--- config.mk ---
export PLATFORM = asap7
export DESIGN_NAME = led_breathe_driver
export DESIGN_NICKNAME = d
export VERILOG_FILES = /design/src/rtl/led_pkg.sv /design/src/rtl/led_breathe_driver_tick_gen.sv /design/src/rtl/led_breathe_driver.sv
export SDC_FILE = /design/constraint.sdc
export NUM_CORES = 1
export LEC_CHECK = 0
export ABC_AREA = 0
export BUFFER_PORTS_ARGS = -buffer_cell BUFx2_ASAP7_75t_R
export CAP_MARGIN = 20
export CORE_MARGIN = 1
export CORE_UTILIZATION = 29
export CORNER = WC
export DETAILED_ROUTE_END_ITERATION = 16
export HOLD_SLACK_MARGIN = 5.0
export PLACE_DENSITY = 0.47
export SYNTH_ARGS = -nofsm -noshare
export SYNTH_HDL_FRONTEND = slang
export SYNTH_SLANG_ARGS = --single-unit
--- constraint.sdc ---
# times in ps, capacitances in fF
create_clock -name clk -period 610 [get_ports clk]
set_input_delay 61 -clock clk [delete_from_list [all_inputs] [get_ports clk]]
set_output_delay 61 -clock clk [all_outputs]
set_load 5 [all_outputs]
--- src/rtl/led_pkg.sv ---
// rtl/led_pkg.sv - shared types and mode encodings for the LED breathing driver
package led_pkg;

  typedef enum logic [1:0] {
    UP      = 2'd0,
    HOLD_HI = 2'd1,
    DOWN    = 2'd2,
    HOLD_LO = 2'd3
  } state_t;

  localparam logic [1:0] MODE_BREATHE = 2'd0;
  localparam logic [1:0] MODE_CHASE   = 2'd1;
  localparam logic [1:0] MODE_OFF     = 2'd2;
  localparam logic [1:0] MODE_ON      = 2'd3;

endpackage

--- src/rtl/led_breathe_driver_tick_gen.sv ---
// rtl/led_breathe_driver_tick_gen.sv - prescaler emitting one tick every DIV enabled cycles
module tick_gen #(
  parameter int DIV = 48828
) (
  input  logic clk,
  input  logic resetn,
  input  logic en,
  output logic tick
);

  localparam int CW = (DIV > 1) ? $clog2(DIV) : 1;

  logic [CW-1:0] r_cnt;
  logic          w_last;

  assign w_last = (r_cnt == CW'(DIV - 1));
  assign tick   = en & w_last;

  always_ff @(posedge clk) begin
    if (!resetn) begin
      r_cnt <= '0;
    end else if (!en || w_last) begin
      r_cnt <= '0;
    end else begin
      r_cnt <= r_cnt + 1'b1;
    end
  end

endmodule

--- src/rtl/led_breathe_driver.sv ---
// rtl/led_breathe_driver.sv - PWM breathing / chase engine for active-low board LEDs
module led_breathe_driver
  import led_pkg::*;
#(
  parameter int NUM_LEDS   = 4,
  parameter int PWM_BITS   = 8,
  parameter int STEP_DIV   = 48828,
  parameter int HOLD_STEPS = 64
) (
  input  logic                clk,
  input  logic                resetn,
  input  logic                en,
  input  logic [1:0]          mode,
  output logic [NUM_LEDS-1:0] led,
  output logic                step_tick,
  output logic [PWM_BITS-1:0] level
);

  localparam int HW = (HOLD_STEPS > 1) ? $clog2(HOLD_STEPS) : 1;
  localparam int IW = (NUM_LEDS > 1) ? $clog2(NUM_LEDS) : 1;
  localparam logic [PWM_BITS-1:0] LVL_MAX = '1;

  logic                w_tick;
  state_t              r_state, w_state_nxt;
  logic [PWM_BITS-1:0] r_level, w_level_nxt;
  logic [HW-1:0]       r_hold, w_hold_nxt;
  logic [IW-1:0]       r_idx, w_idx_nxt;
  logic [PWM_BITS-1:0] r_pwm;
  // One extra duty bit lets "solid on" exceed every counter value.
  logic [NUM_LEDS-1:0][PWM_BITS:0] r_duty, w_duty_nxt;
  logic [NUM_LEDS-1:0] w_led_on;

  tick_gen #(.DIV(STEP_DIV)) u_tick_gen (
    .clk    (clk),
    .resetn (resetn),
    .en     (en),
    .tick   (w_tick)
  );

  always_ff @(posedge clk) begin
    if (!resetn) begin
      r_state <= UP;
      r_level <= '0;
      r_hold  <= '0;
      r_idx   <= '0;
    end else begin
      r_state <= w_state_nxt;
      r_level <= w_level_nxt;
      r_hold  <= w_hold_nxt;
      r_idx   <= w_idx_nxt;
    end
  end

  always_comb begin
    w_state_nxt = r_state;
    w_level_nxt = r_level;
    w_hold_nxt  = r_hold;
    w_idx_nxt   = r_idx;
    if (w_tick) begin
      case (r_state)
        UP: begin
          if (r_level >= LVL_MAX - 1'b1) begin
            w_level_nxt = LVL_MAX;
            w_state_nxt = HOLD_HI;
            w_hold_nxt  = '0;
          end else begin
            w_level_nxt = r_level + 1'b1;
          end
        end
        HOLD_HI: begin
          if (r_hold == HW'(HOLD_STEPS - 1)) w_state_nxt = DOWN;
          else w_hold_nxt = r_hold + 1'b1;
        end
        DOWN: begin
          if (r_level <= PWM_BITS'(1)) begin
            w_level_nxt = '0;
            w_state_nxt = HOLD_LO;
            w_hold_nxt  = '0;
          end else begin
            w_level_nxt = r_level - 1'b1;
          end
        end
        HOLD_LO: begin
          if (r_hold == HW'(HOLD_STEPS - 1)) begin
            w_state_nxt = UP;
            w_idx_nxt   = (r_idx == IW'(NUM_LEDS - 1)) ? '0 : r_idx + 1'b1;
          end else begin
            w_hold_nxt = r_hold + 1'b1;
          end
        end
        default: w_state_nxt = UP;
      endcase
    end
  end

  always_ff @(posedge clk) begin
    if (!resetn || !en) r_pwm <= '0;
    else                r_pwm <= r_pwm + 1'b1;
  end

  always_comb begin
    w_duty_nxt = '0;
    for (int i = 0; i < NUM_LEDS; i++) begin
      case (mode)
        MODE_BREATHE: w_duty_nxt[i] = {1'b0, r_level};
        MODE_CHASE:   w_duty_nxt[i] = (IW'(i) == r_idx) ? {1'b0, r_level} : '0;
        MODE_OFF:     w_duty_nxt[i] = '0;
        default:      w_duty_nxt[i] = {1'b1, {PWM_BITS{1'b0}}};
      endcase
    end
  end

  // Latching only on the last PWM count keeps every period glitch-free.
  always_ff @(posedge clk) begin
    if (!resetn)                       r_duty <= '0;
    else if (en && (r_pwm == LVL_MAX)) r_duty <= w_duty_nxt;
  end

  always_comb begin
    w_led_on = '0;
    for (int i = 0; i < NUM_LEDS; i++) begin
      w_led_on[i] = ({1'b0, r_pwm} < r_duty[i]);
    end
  end

  always_ff @(posedge clk) begin
    if (!resetn || !en) led <= '1;
    else                led <= ~w_led_on;
  end

  assign step_tick = w_tick;
  assign level     = r_level;

endmodule

==> results by group, run 1 <==
Power and ir drop
  – Power density over the cells: roughly 3200 nW/um2
  – Seq pwr share: roughly 54%
  – Power spent charging and discharging nets: approximately 0.000052 W
  – Cell internal pwr: between 0.00015 and 0.0002 W
  – Fraction of power spent switching nets: 23.3%
  – Max IR drop VDD: roughly 1100 uV
  – Combinational share of power: between 3 and 4%
  – Share of total power in the clock network: 42.1%
  – Lkg Pwr: 961 nW

Final layout
  – Finished layout cell area: 68.8 um2
  – Core utilization of the finished layout: between 30 and 40%
  – Area occupied by registers: 23.0 um2
  – Filler cell count in the final layout: just under 1,000
  – Fraction of layout cells with a size suffix above 1: 32.6%
  – # diodes: 0
  – Final-stage net count: 513
  – Layout overhead on the synthesized area: 8.23%
  – Footprint of the multi-input gates: 36.2 um2

Synth
  – Distinct cell type count of the synthesized netlist: 42
  – Share of the synthesized area in the top cell type: a little over a third
  – Most used flip-flop cell after synthesis: DFFHQNx1_ASAP7_75t_R
  – Fraction of the yosys area taken by sequential cells: 36.2%
  – Library cell with the highest instance count after synthesis: DFFHQNx1_ASAP7_75t_R
  – Synth Register Bits: ~80
  – Synthesized area per cell: 0.127 um2
  – Area of the mapped netlist: 63.6 um2
  – Asr flop ratio synth: 0%
  – Synthesized netlist net count: 506
  – Number of instances in the synthesized netlist: 501
  – Post-synthesis cell type with the largest combined area: DFFHQNx1_ASAP7_75t_R
  – Synth warnings: 1
  – Most instantiated cells after synthesis: 79 x DFFHQNx1_ASAP7_75t_R, 59 x AND3x1_ASAP7_75t_R, 54 x NOR2x1_ASAP7_75t_R, 49 x OA21x2_ASAP7_75t_R, 48 x INVx1_ASAP7_75t_R
  – Top cells by area in the synthesized netlist: DFFHQNx1_ASAP7_75t_R 36%, AND3x1_ASAP7_75t_R 8.1%, OA21x2_ASAP7_75t_R 7.9%

Die
  – Initial standard-cell utilization of the core: 29.6%
  – Count of pins on the block boundary: 18
  – Overall die width: 16.8 um
  – Site Rows: 54
  – Total die area: 283 um2
  – Floorplan die height: between 15 and 20 um
  – Core ar.: 215 um2

Routing
  – Via density: 7.06
  – Final routed DRC violation total: 0
  – Wire length on M2: 555 um
  – Total Wirelength: between 1000 and 1500 um
  – Initial drt markers: between 50 and 60
  – M4 routed wirelength: 61 um
  – Antenna Nets Post-Route: 0
  – M3 routed WL: 605 um
  – WL/cell: 2.01 um
  – Via Count: approximately 4,400
  – DRT Pass-1 Iters: 3

Worst setup path
  – Required arrival time at the worst endpoint: 685 ps
  – FF-to-FF Start: u_tick_gen.r_cnt[3]
  – Worst-path maximum fanout: 5
  – Longest individual stage delay on the worst path: 105 ps
  – Family with the most delay on the worst path: simple AND/OR/NAND/NOR gates
  – Most frequent cell on the critical path: OR5x2_ASAP7_75t_R
  – Sort of element at the end of the critical path: flip-flop
  – Startpoint-to-endpoint class of the critical path: reg2reg
  – Buf+Inv Stages, Crit Path: 0
  – Library cell contributing the largest single delay on the critical path: OR5x2_ASAP7_75t_R
  – Critical Path AT: 626 ps
  – Ordered list of cells on the worst path: OR5x2 -> OR5x2 -> OR5x2 -> OR3x1 -> XNOR2x1 -> AND2x4
  – Startpoint of the worst setup timing path: u_tick_gen.r_cnt[3]
  – Critical Path Source Type: flip-flop

Global route
  – Global-route congestion overflow total: 0
  – Wire length of the first global-routing pass: 2000 um
  – Maximum number of pins on one net before global-route repair: 37
  – Vias in the first global route: ~4,000
  – Global router's overall resource usage: between 5 and 6%

Clocking
  – Clock sink count: 79
  – TritonCTS clock tree: done
  – Maximum root-to-sink buffer count: 2
  – Total CTS buffers: 9
  – Clock root cell: BUFx4_ASAP7_75t_R
  – Number of levels the H-tree was split into: 3
  – Clock Pin Slew Worst Setup and Hold Paths: about 44 ps
  – Clock latency on the worst-skew pair: just under 100 ps

Placed design
  – Port Buffers: 17
  – HPWL after detailed placement: 883 um
  – Post-Place Cell Area: about 66 um2
  – Post-placement worst setup slack: between 60 and 70 ps
  – Global placement routability congestion: 0.544

Timing
  – Endpoints failing setup: 0
  – Setup repair after global routing missed its margin: no
  – Final hold viol count: 0
  – Smallest setup slack after layout: around 58 ps
  – FMAX: between 1500 and 2000 MHz
  – Post-route clock period utilization: approximately 90%
  – Clock tree skew after final layout: 7.63 ps
  – Final critical delay including setup and external delays: 552 ps
  – Worst slew margin relative to its limit: 43.9%
  – Smallest hold slack: 27.3 ps
  – Max-slew violation count: 0
  – Total negative setup slack: 0 ps
  – Slew at the pin with the worst max-slew slack: roughly 180 ps

Hold path
  – Worst Hold Launch: resetn
  – Hold WC Path Type: in2reg

Outcome
  – Result of the run: complete, no violations

Flow run
  – Number of violations of the max-capacitance limit: 0
worst paths after layout:
kind	cells after the start	end	slack (ps)
max	6	u_tick_gen.r_cnt[15]	58
min reg2reg	2	r_hold[3]	100
min	2	level[0]	27
max reg2reg	6	u_tick_gen.r_cnt[15]	58
through the flow:
stage | total power, W | cells
final | 0.000223 | 621
after global routing | 0.000228 | 621
after CTS | 0.000225 | 621
after detailed placement | 0.000134 | 604
after global placement | 0.000134 | 604
after floorplan | 0.000133 | 501
layout make-up:
cell class | count | area share [%]
clock buffers | 12 | 2.56
clock inverters | 4 | 0.826
inverters | 48 | 3.05
multi-input cells | 343 | 52.5
flip-flops and latches | 79 | 33.5
well taps | 108 | 4.57
repair buffers | 27 | 3.01
routing by layer:
layer  share of wire (%)  GRT usage [%]
M3                    49           10.6
M7                     0              0
M5                   1.8           1.47
M6                     0              0
M4                   4.9           1.74
M2                    45           12.9
sequential cells by signal, summed over array words and instances, names as in the netlist:
name and cells:
level 8, led 4, r_hold 6, r_idx 2
u_tick_gen.r_cnt 16, r_duty 33, r_pwm 8, r_state 2
layout by cell type (no fill, tap or decap), types with 4 or more instances in the layout:
cell                  synthesis  layout
AO21x1_ASAP7_75t_R           15      15
AND2x2_ASAP7_75t_R           22      22
BUFx2_ASAP7_75t_R            27      24
AND5x1_ASAP7_75t_R            6       6
NOR2x1_ASAP7_75t_R           54      54
NAND2x1_ASAP7_75t_R          21      21
XNOR2x2_ASAP7_75t_R          10      10
AND3x1_ASAP7_75t_R           59      59
AOI21x1_ASAP7_75t_R           6       6
BUFx4_ASAP7_75t_R             0       9
AND4x1_ASAP7_75t_R            4       4
OA21x2_ASAP7_75t_R           49      49
OR2x2_ASAP7_75t_R             4       4
OA211x2_ASAP7_75t_R          12      12
XOR2x2_ASAP7_75t_R            4       4
AO221x1_ASAP7_75t_R           8       8
OR3x1_ASAP7_75t_R            14      14
INVx1_ASAP7_75t_R            48      48
OAI21x1_ASAP7_75t_R           7       7
OR4x1_ASAP7_75t_R             5       5
AOI211x1_ASAP7_75t_R          4       4
DFFHQNx1_ASAP7_75t_R         79      79
OA22x2_ASAP7_75t_R            6       6
power groups by stage:
stage | clock network [W] | registers, W | logic, W
after floorplan | 0 | 0.000126 | 0.00000654
after global placement | 0 | 0.000126 | 0.00000787
after detailed placement | 0 | 0.000126 | 0.00000786
after CTS | 0.0000957 | 0.000121 | 0.00000796
after global routing | 0.0000990 | 0.000121 | 0.00000826
final | 0.0000937 | 0.000121 | 0.00000783
cells by family (layout without fill, tap and decap cells):
| group | after synthesis | in the layout | share of synthesized area [%] |
|---|---|---|---|
| compound gates | 125 | 125 | 23.6 |
| fa+ha+maj | 1 | 1 | 0.206 |
| xor+xnor | 15 | 15 | 3.80 |
| flops | 79 | 79 | 36.2 |
| buf+inv | 79 | 91 | 6.94 |
| simple gates | 202 | 202 | 29.2 |
timing repair:
item	in CTS	in global routing
setup buffers	0	0
endpoints found under the hold margin	1	0
resized for setup	0	0
hold buffers	1	0
Note: power is estimated with default switching activity, not from simulation.
==> run 2: changes to the inputs <==
CTS_BUF_LIST = BUFx4_ASAP7_75t_R BUFx8_ASAP7_75t_R   (was default)
==> results by group, run 2 (synthesized netlist as in run 1, its figures left out) <==
Outcome
  – Result of the run: complete, no violations

Final layout
  – Register with the most flip-flops: r_duty
  – Flip-flop count of the largest register after layout: 33 (unchanged)
  – Commonest cells after routing, fill and taps aside: 79 x DFFHQNx1_ASAP7_75t_R, 59 x AND3x1_ASAP7_75t_R, 54 x NOR2x1_ASAP7_75t_R
  – Largest registers: r_duty: 33 flops, u_tick_gen.r_cnt: 16 flops
  – Final-stage net count: 513 (unchanged)
  – Layout overhead on the synthesized area: 7.22%
  – Most common cell after layout, fill and taps aside: DFFHQNx1_ASAP7_75t_R
  – # diodes: 0 (unchanged)
  – Fraction of layout cells with a size suffix above 1: 32.6% (unchanged)

Worst setup path
  – Library cell contributing the largest single delay on the critical path: OR5x2_ASAP7_75t_R
  – Startpoint of the worst setup timing path: u_tick_gen.r_cnt[3]
  – Crit Reg-Reg Endpoint: u_tick_gen.r_cnt[15]
  – Worst-path maximum fanout: 5 (unchanged)
  – Number of cells on the worst reg-to-reg path: 6 (unchanged)
  – Capturing instance or port of the critical path: u_tick_gen.r_cnt[15]
  – Most frequent cell on the critical path: OR5x2_ASAP7_75t_R
  – Longest individual stage delay on the worst path: 105 ps (about the same)
  – FF-to-FF Start: u_tick_gen.r_cnt[3]
  – Critical Path Source Type: flip-flop
  – Required arrival time at the worst endpoint: 685 ps (about the same)
  – Slack of the worst reg-to-reg path: 59 ps (about the same)
  – Startpoint-to-endpoint class of the critical path: reg2reg
  – Ordered list of cells on the worst path: OR5x2 -> OR5x2 -> OR5x2 -> OR3x1 -> XNOR2x1 -> AND2x4
  – Critical Path AT: 626 ps (about the same)
  – Sort of element at the end of the critical path: flip-flop

Die
  – Count of pins on the block boundary: 18 (unchanged)
  – Initial standard-cell utilization of the core: 29.6% (unchanged)
  – Overall die width: 16.8 um (unchanged)
  – Core ar.: 215 um2 (unchanged)
  – Site Rows: 54 (unchanged)
  – Total die area: 283 um2 (unchanged)
  – Floorplan die height: 16.8 um (unchanged)

Routing
  – Via Count: 4,365 (-0.41%)
  – Total Wirelength: 1240 um (-0.16%)
  – DRT Pass-1 Iters: 3 (unchanged)
  – Final routed DRC violation total: 0 (unchanged)
  – Via density: 7.03 (-0.41%)
  – WL/cell: 2.00 um (-0.16%)
  – Antenna Nets Post-Route: 0 (unchanged)
  – Initial drt markers: 88 (+52%)

Power and ir drop
  – Max IR drop VDD: 826 uV (-23%)
  – Lkg Pwr: 946 nW (-1.6%)
  – Combinational share of power: 3.9% (+0.4 points)
  – Cell internal pwr: 0.000148 W (-13%)
  – Share of total power in the clock network: 35.6% (-6.5 points)
  – Fraction of power spent switching nets: 25.8% (+2.5 points)
  – Power spent charging and discharging nets: 0.0000517 W (-0.34%)
  – Power density over the cells: 2940 nW/um2 (-9.2%)
  – Seq pwr share: 60.5% (+6.1 points)

Timing
  – Clock tree skew after final layout: 7.48 ps (-0.141 ps)
  – Setup repair after global routing missed its margin: no
  – Max-slew violation count: 0 (unchanged)
  – Final critical delay including setup and external delays: 551 ps (-0.896 ps)
  – Post-route clock period utilization: 90.3% (-0.15 points)
  – Smallest hold slack: 27.8 ps (+0.585 ps)
  – Total negative setup slack: 0 ps (unchanged)
  – Worst slew margin relative to its limit: 43.5% (-0.33 points)
  – Endpoints failing setup: 0 (unchanged)
  – Slew at the pin with the worst max-slew slack: 181 ps (+1.04 ps)
  – Final hold viol count: 0 (unchanged)
  – FMAX: 1820 MHz (+0.16%)

Clocking
  – Clock latency on the worst-skew pair: 96 ps (about the same)
  – Maximum root-to-sink buffer count: 2 (unchanged)
  – Clock sink count: 79 (unchanged)
  – Clock Pin Slew Worst Setup and Hold Paths: 41 ps (-3 ps)
  – TritonCTS clock tree: done
  – Clock root cell: BUFx4_ASAP7_75t_R
  – Number of cells upsized or downsized after cts: 0 (unchanged)
  – Number of levels the H-tree was split into: 3 (unchanged)
  – Total CTS buffers: 9 (unchanged)

Global route
  – Wire length of the first global-routing pass: 2000 um (about the same)
  – Vias in the first global route: 4,043 (-0.15%)
  – Global router's overall resource usage: 5.48% (about the same)
  – Global-route congestion overflow total: 0 (unchanged)
  – Maximum number of pins on one net before global-route repair: 37 (unchanged)

Hold path
  – Worst Hold Path Cells: 3 (+1)
  – Hold WC Path Type: in2reg

Placed design
  – Port Buffers: 17 (unchanged)
  – HPWL after detailed placement: 883 um (unchanged)
  – Global placement routability congestion: 0.544 (unchanged)

Flow run
  – Number of violations of the max-capacitance limit: 0 (unchanged)
[run 2: cell types whose count changed in the layout (fill, tap and decap cells not counted)]
cell,delta
BUFx10_ASAP7_75t_R,-2
BUFx24_ASAP7_75t_R,-1
INVx2_ASAP7_75t_R,+2
INVx4_ASAP7_75t_R,+1
[run 2: power by group through the flow]
stage / Sequential [W] / Combinational [W] / Clock [W]
finish: 0.000121 / 0.00000782 / 0.0000713
global route: 0.000121 / 0.00000826 / 0.0000768
CTS: 0.000121 / 0.00000796 / 0.0000736
detailed placement: 0.000126 / 0.00000786 / 0
global placement: 0.000126 / 0.00000787 / 0
floorplan: 0.000126 / 0.00000654 / 0
[run 2: final cells by class]
cell class                 instances  area [um2]
clock inverter                     7       0.773
sequential                        79        23.0
multi-input combinational        343        36.2
clock buffer                       9       0.919
inverter                          48        2.10
fill                             991         147
tap                              108        3.15
timing repair buffer              27        2.07
[run 2: layer usage]
metal	up-vias	routed length (um)	part of all wire [%]	GRT usage [%]
M7	-	0	0	0
M6	0	0	0	0
M5	0	23	1.8	1.47
M4	19	61	4.9	1.70
M3	149	607	49	10.6
M2	2431	551	44	12.9
M1	1766	-	-	-
[run 2: worst min-delay path by stage]
stage | to | slack, ps | startpoint
3_3_place_gp | r_hold[3] | 100 | r_hold[3]
4_1_cts | r_duty[8] | 24 | mode[0]
2_1_floorplan | level[1] | 81 | resetn
6_report | r_duty[8] | 28 | mode[0]
3_5_place_dp | r_hold[3] | 100 | r_hold[3]
5_1_grt | r_duty[8] | 22 | mode[0]
[run 2: repair_timing]
action,CTS,global route
hold buffers,1,0
setup buffers,0,0
hold endpoints to repair,1,0
[run 2: metrics by stage]
| stage | area [um2] | setup slack [ps] | utilization, % | power (W) | std cells |
|---|---|---|---|---|---|
| floorplan | 63.6 | 77.0 | - | 0.000133 | 501 |
| global placement | 66.4 | 69.0 | 30.9 | 0.000134 | 604 |
| detailed placement | 66.4 | 65.2 | 30.9 | 0.000134 | 604 |
| CTS | 68.2 | 56.2 | 31.7 | 0.000203 | 621 |
| global route | 68.2 | 45.6 | 31.7 | 0.000206 | 621 |
| finish | 68.2 | 59.3 | 31.7 | 0.000200 | 621 |
[run 2: worst max-delay path: cells and delay by family, from the launching register on]
kind	cells	cell delay, ps
simple gates	5	402
flops	1	105
xor+xnor	1	23
==> run 3: changes to the inputs <==
CAP_MARGIN = default   (was 20)
CTS_BUF_LIST = BUFx4_ASAP7_75t_R   (was BUFx4_ASAP7_75t_R BUFx8_ASAP7_75t_R)
clock period = 660 ps   (was 610 ps; I/O delays follow)
==> results by group, run 3 (synthesized netlist as in run 1, its figures left out) <==
Placed design
  – Post-Place Cell Area: 66.1 um2 (-0.48%)
  – Global placement routability congestion: 0.537 (-1.3%)
  – Post-placement cell count: 600 (-0.66%)
  – HPWL after detailed placement: 858 um (-2.8%)
  – Port Buffers: 17 (unchanged)

Final layout
  – Final-stage net count: 508 (-0.97%)
  – Flip-flop count of the largest register after layout: 33 (unchanged)
  – Most common cell after layout, fill and taps aside: DFFHQNx1_ASAP7_75t_R
  – Register with the most flip-flops: r_duty
  – Count of non-filler cells in the finished layout: 616 (-0.81%)
  – Layout overhead on the synthesized area: 6.37%
  – Finished layout cell area: 67.7 um2 (-0.79%)
  – Commonest cells after routing, fill and taps aside: 79 x DFFHQNx1_ASAP7_75t_R, 59 x AND3x1_ASAP7_75t_R, 54 x NOR2x1_ASAP7_75t_R
  – Largest registers: r_duty: 33 flops, u_tick_gen.r_cnt: 16 flops
  – # diodes: 0 (unchanged)
  – Fraction of layout cells with a size suffix above 1: 31.9% (-0.66 points)

Timing
  – Setup repair after global routing missed its margin: no
  – Clock tree skew after final layout: 6.35 ps (-1.13 ps)
  – Post-route clock period utilization: 84.3% (-5.9 points)
  – FMAX: 1800 MHz (-1.1%)
  – Endpoints failing setup: 0 (unchanged)
  – Slew at the pin with the worst max-slew slack: 177 ps (-4.13 ps)
  – Final hold viol count: 0 (unchanged)
  – Total negative setup slack: 0 ps (unchanged)
  – Max-slew violation count: 0 (unchanged)
  – Worst slew margin relative to its limit: 44.8% (+1.3 points)
  – Final critical delay including setup and external delays: 557 ps (+5.89 ps)

Clocking
  – Number of cells upsized or downsized after cts: 0 (unchanged)
  – TritonCTS clock tree: done
  – Clock latency on the worst-skew pair: 95 ps (-2 ps)
  – Clock sink count: 79 (unchanged)
  – Post-CTS Repair Setup Buffers: 0 (unchanged)
  – Maximum root-to-sink buffer count: 2 (unchanged)
  – CTS Hold Buffers Added: 0 (-1)
  – Total CTS buffers: 9 (unchanged)
  – Clock root cell: BUFx4_ASAP7_75t_R
  – Number of levels the H-tree was split into: 3 (unchanged)
  – Clock Pin Slew Worst Setup and Hold Paths: 39 ps (-2 ps)

Routing
  – Total Wirelength: 1220 um (-1.9%)
  – Via density: 7.05 (+0.35%)
  – Antenna Nets Post-Route: 0 (unchanged)
  – Final routed DRC violation total: 0 (unchanged)
  – WL/cell: 1.98 um (-1.1%)
  – Via Count: 4,345 (-0.46%)
  – DRT Pass-1 Iters: 4 (+1)
  – Initial drt markers: 146 (+66%)

Die
  – Count of pins on the block boundary: 18 (unchanged)
  – Total die area: 283 um2 (unchanged)
  – Site Rows: 54 (unchanged)
  – Floorplan die height: 16.8 um (unchanged)
  – Core ar.: 215 um2 (unchanged)
  – Initial standard-cell utilization of the core: 29.6% (unchanged)
  – Overall die width: 16.8 um (unchanged)

Worst setup path
  – Sort of element at the end of the critical path: flip-flop
  – Required arrival time at the worst endpoint: 734 ps (+49 ps)
  – Worst-path maximum fanout: 6 (+1)
  – Startpoint-to-endpoint class of the critical path: reg2reg
  – Critical Path Source Type: flip-flop
  – Number of cells on the worst reg-to-reg path: 6 (unchanged)
  – Critical Path AT: 631 ps (+5 ps)

Global route
  – Global router's overall resource usage: 5.37% (-0.12 points)
  – Vias in the first global route: 3,944 (-2.4%)
  – Wire length of the first global-routing pass: 1970 um (-1.5%)
  – Maximum number of pins on one net before global-route repair: 41 (+11%)
  – Global-route congestion overflow total: 0 (unchanged)

Power and ir drop
  – Cell internal pwr: 0.000140 W (-5.4%)
  – Lkg Pwr: 938 nW (-0.83%)
  – Power after layout: 0.000186 W (-7.0%)
  – Power density over the cells: 2750 nW/um2 (-6.3%)
  – Share of total power in the clock network: 35.9% (+0.3 points)
  – Power spent charging and discharging nets: 0.0000455 W (-12%)
  – Max IR drop VDD: 888 uV (+7.5%)
  – Combinational share of power: 3.8% (about the same)
  – Seq pwr share: 60.2% (-0.3 points)
  – Fraction of power spent switching nets: 24.5% (-1.3 points)

Hold path
  – Hold WC Path Type: in2reg
  – Worst Hold Path Cells: 2 (-1)

Outcome
  – Result of the run: complete, no violations

Flow run
  – Number of violations of the max-capacitance limit: 0 (unchanged)
[run 3: final timing paths]
path	slack, ps	end	start
setup / recovery	103	u_tick_gen.r_cnt[15]	u_tick_gen.r_cnt[2]
hold / removal	14	r_pwm[0]	en
setup reg to reg	103	u_tick_gen.r_cnt[15]	u_tick_gen.r_cnt[2]
hold reg to reg	99	r_hold[3]	r_hold[3]
[run 3: per-stage QoR]
step                      setup WS (ps)  hold WS [ps]  util (%)
final                               103          14.1      31.5
after global routing               92.4          9.16      31.5
after CTS                           105          10.6      31.5
after detailed placement            111           100      30.8
after global placement              115           100      30.8
after floorplan                     127          85.9         -
[run 3: power by group through the flow]
stage / clock network [W] / logic, W / registers [W]
after floorplan: 0 / 0.00000610 / 0.000117
after global placement: 0 / 0.00000726 / 0.000117
after detailed placement: 0 / 0.00000728 / 0.000117
after CTS: 0.0000692 / 0.00000729 / 0.000112
after global routing: 0.0000729 / 0.00000764 / 0.000112
final: 0.0000670 / 0.00000716 / 0.000112
[run 3: critical path, stage by stage, from the launching register on]
cell                  delay, ps
DFFHQNx1_ASAP7_75t_R        110
OR5x2_ASAP7_75t_R           106
OR5x2_ASAP7_75t_R           104
OR5x2_ASAP7_75t_R           102
OR3x1_ASAP7_75t_R            60
XNOR2x1_ASAP7_75t_R          24
AND2x4_ASAP7_75t_R           30
[run 3: layout make-up]
type | instances | area [um2]
fillers | 987 | 147
multi-input cells | 343 | 36.2
flip-flops and latches | 79 | 23.0
well taps | 108 | 3.15
inverters | 48 | 2.10
repair buffers | 22 | 1.68
clock buffers | 11 | 1.12
clock inverters | 5 | 0.423
[run 3: metal layers]
| metal | wire length [um] | global-route usage (%) | part of all wire (%) |
|---|---|---|---|
| M4 | 65 | 1.65 | 5.3 |
| M2 | 549 | 13.0 | 45 |
| M7 | 0 | 0 | 0 |
| M5 | 22 | 1.40 | 1.8 |
| M3 | 583 | 10.2 | 48 |
| M6 | 0 | 0 | 0 |
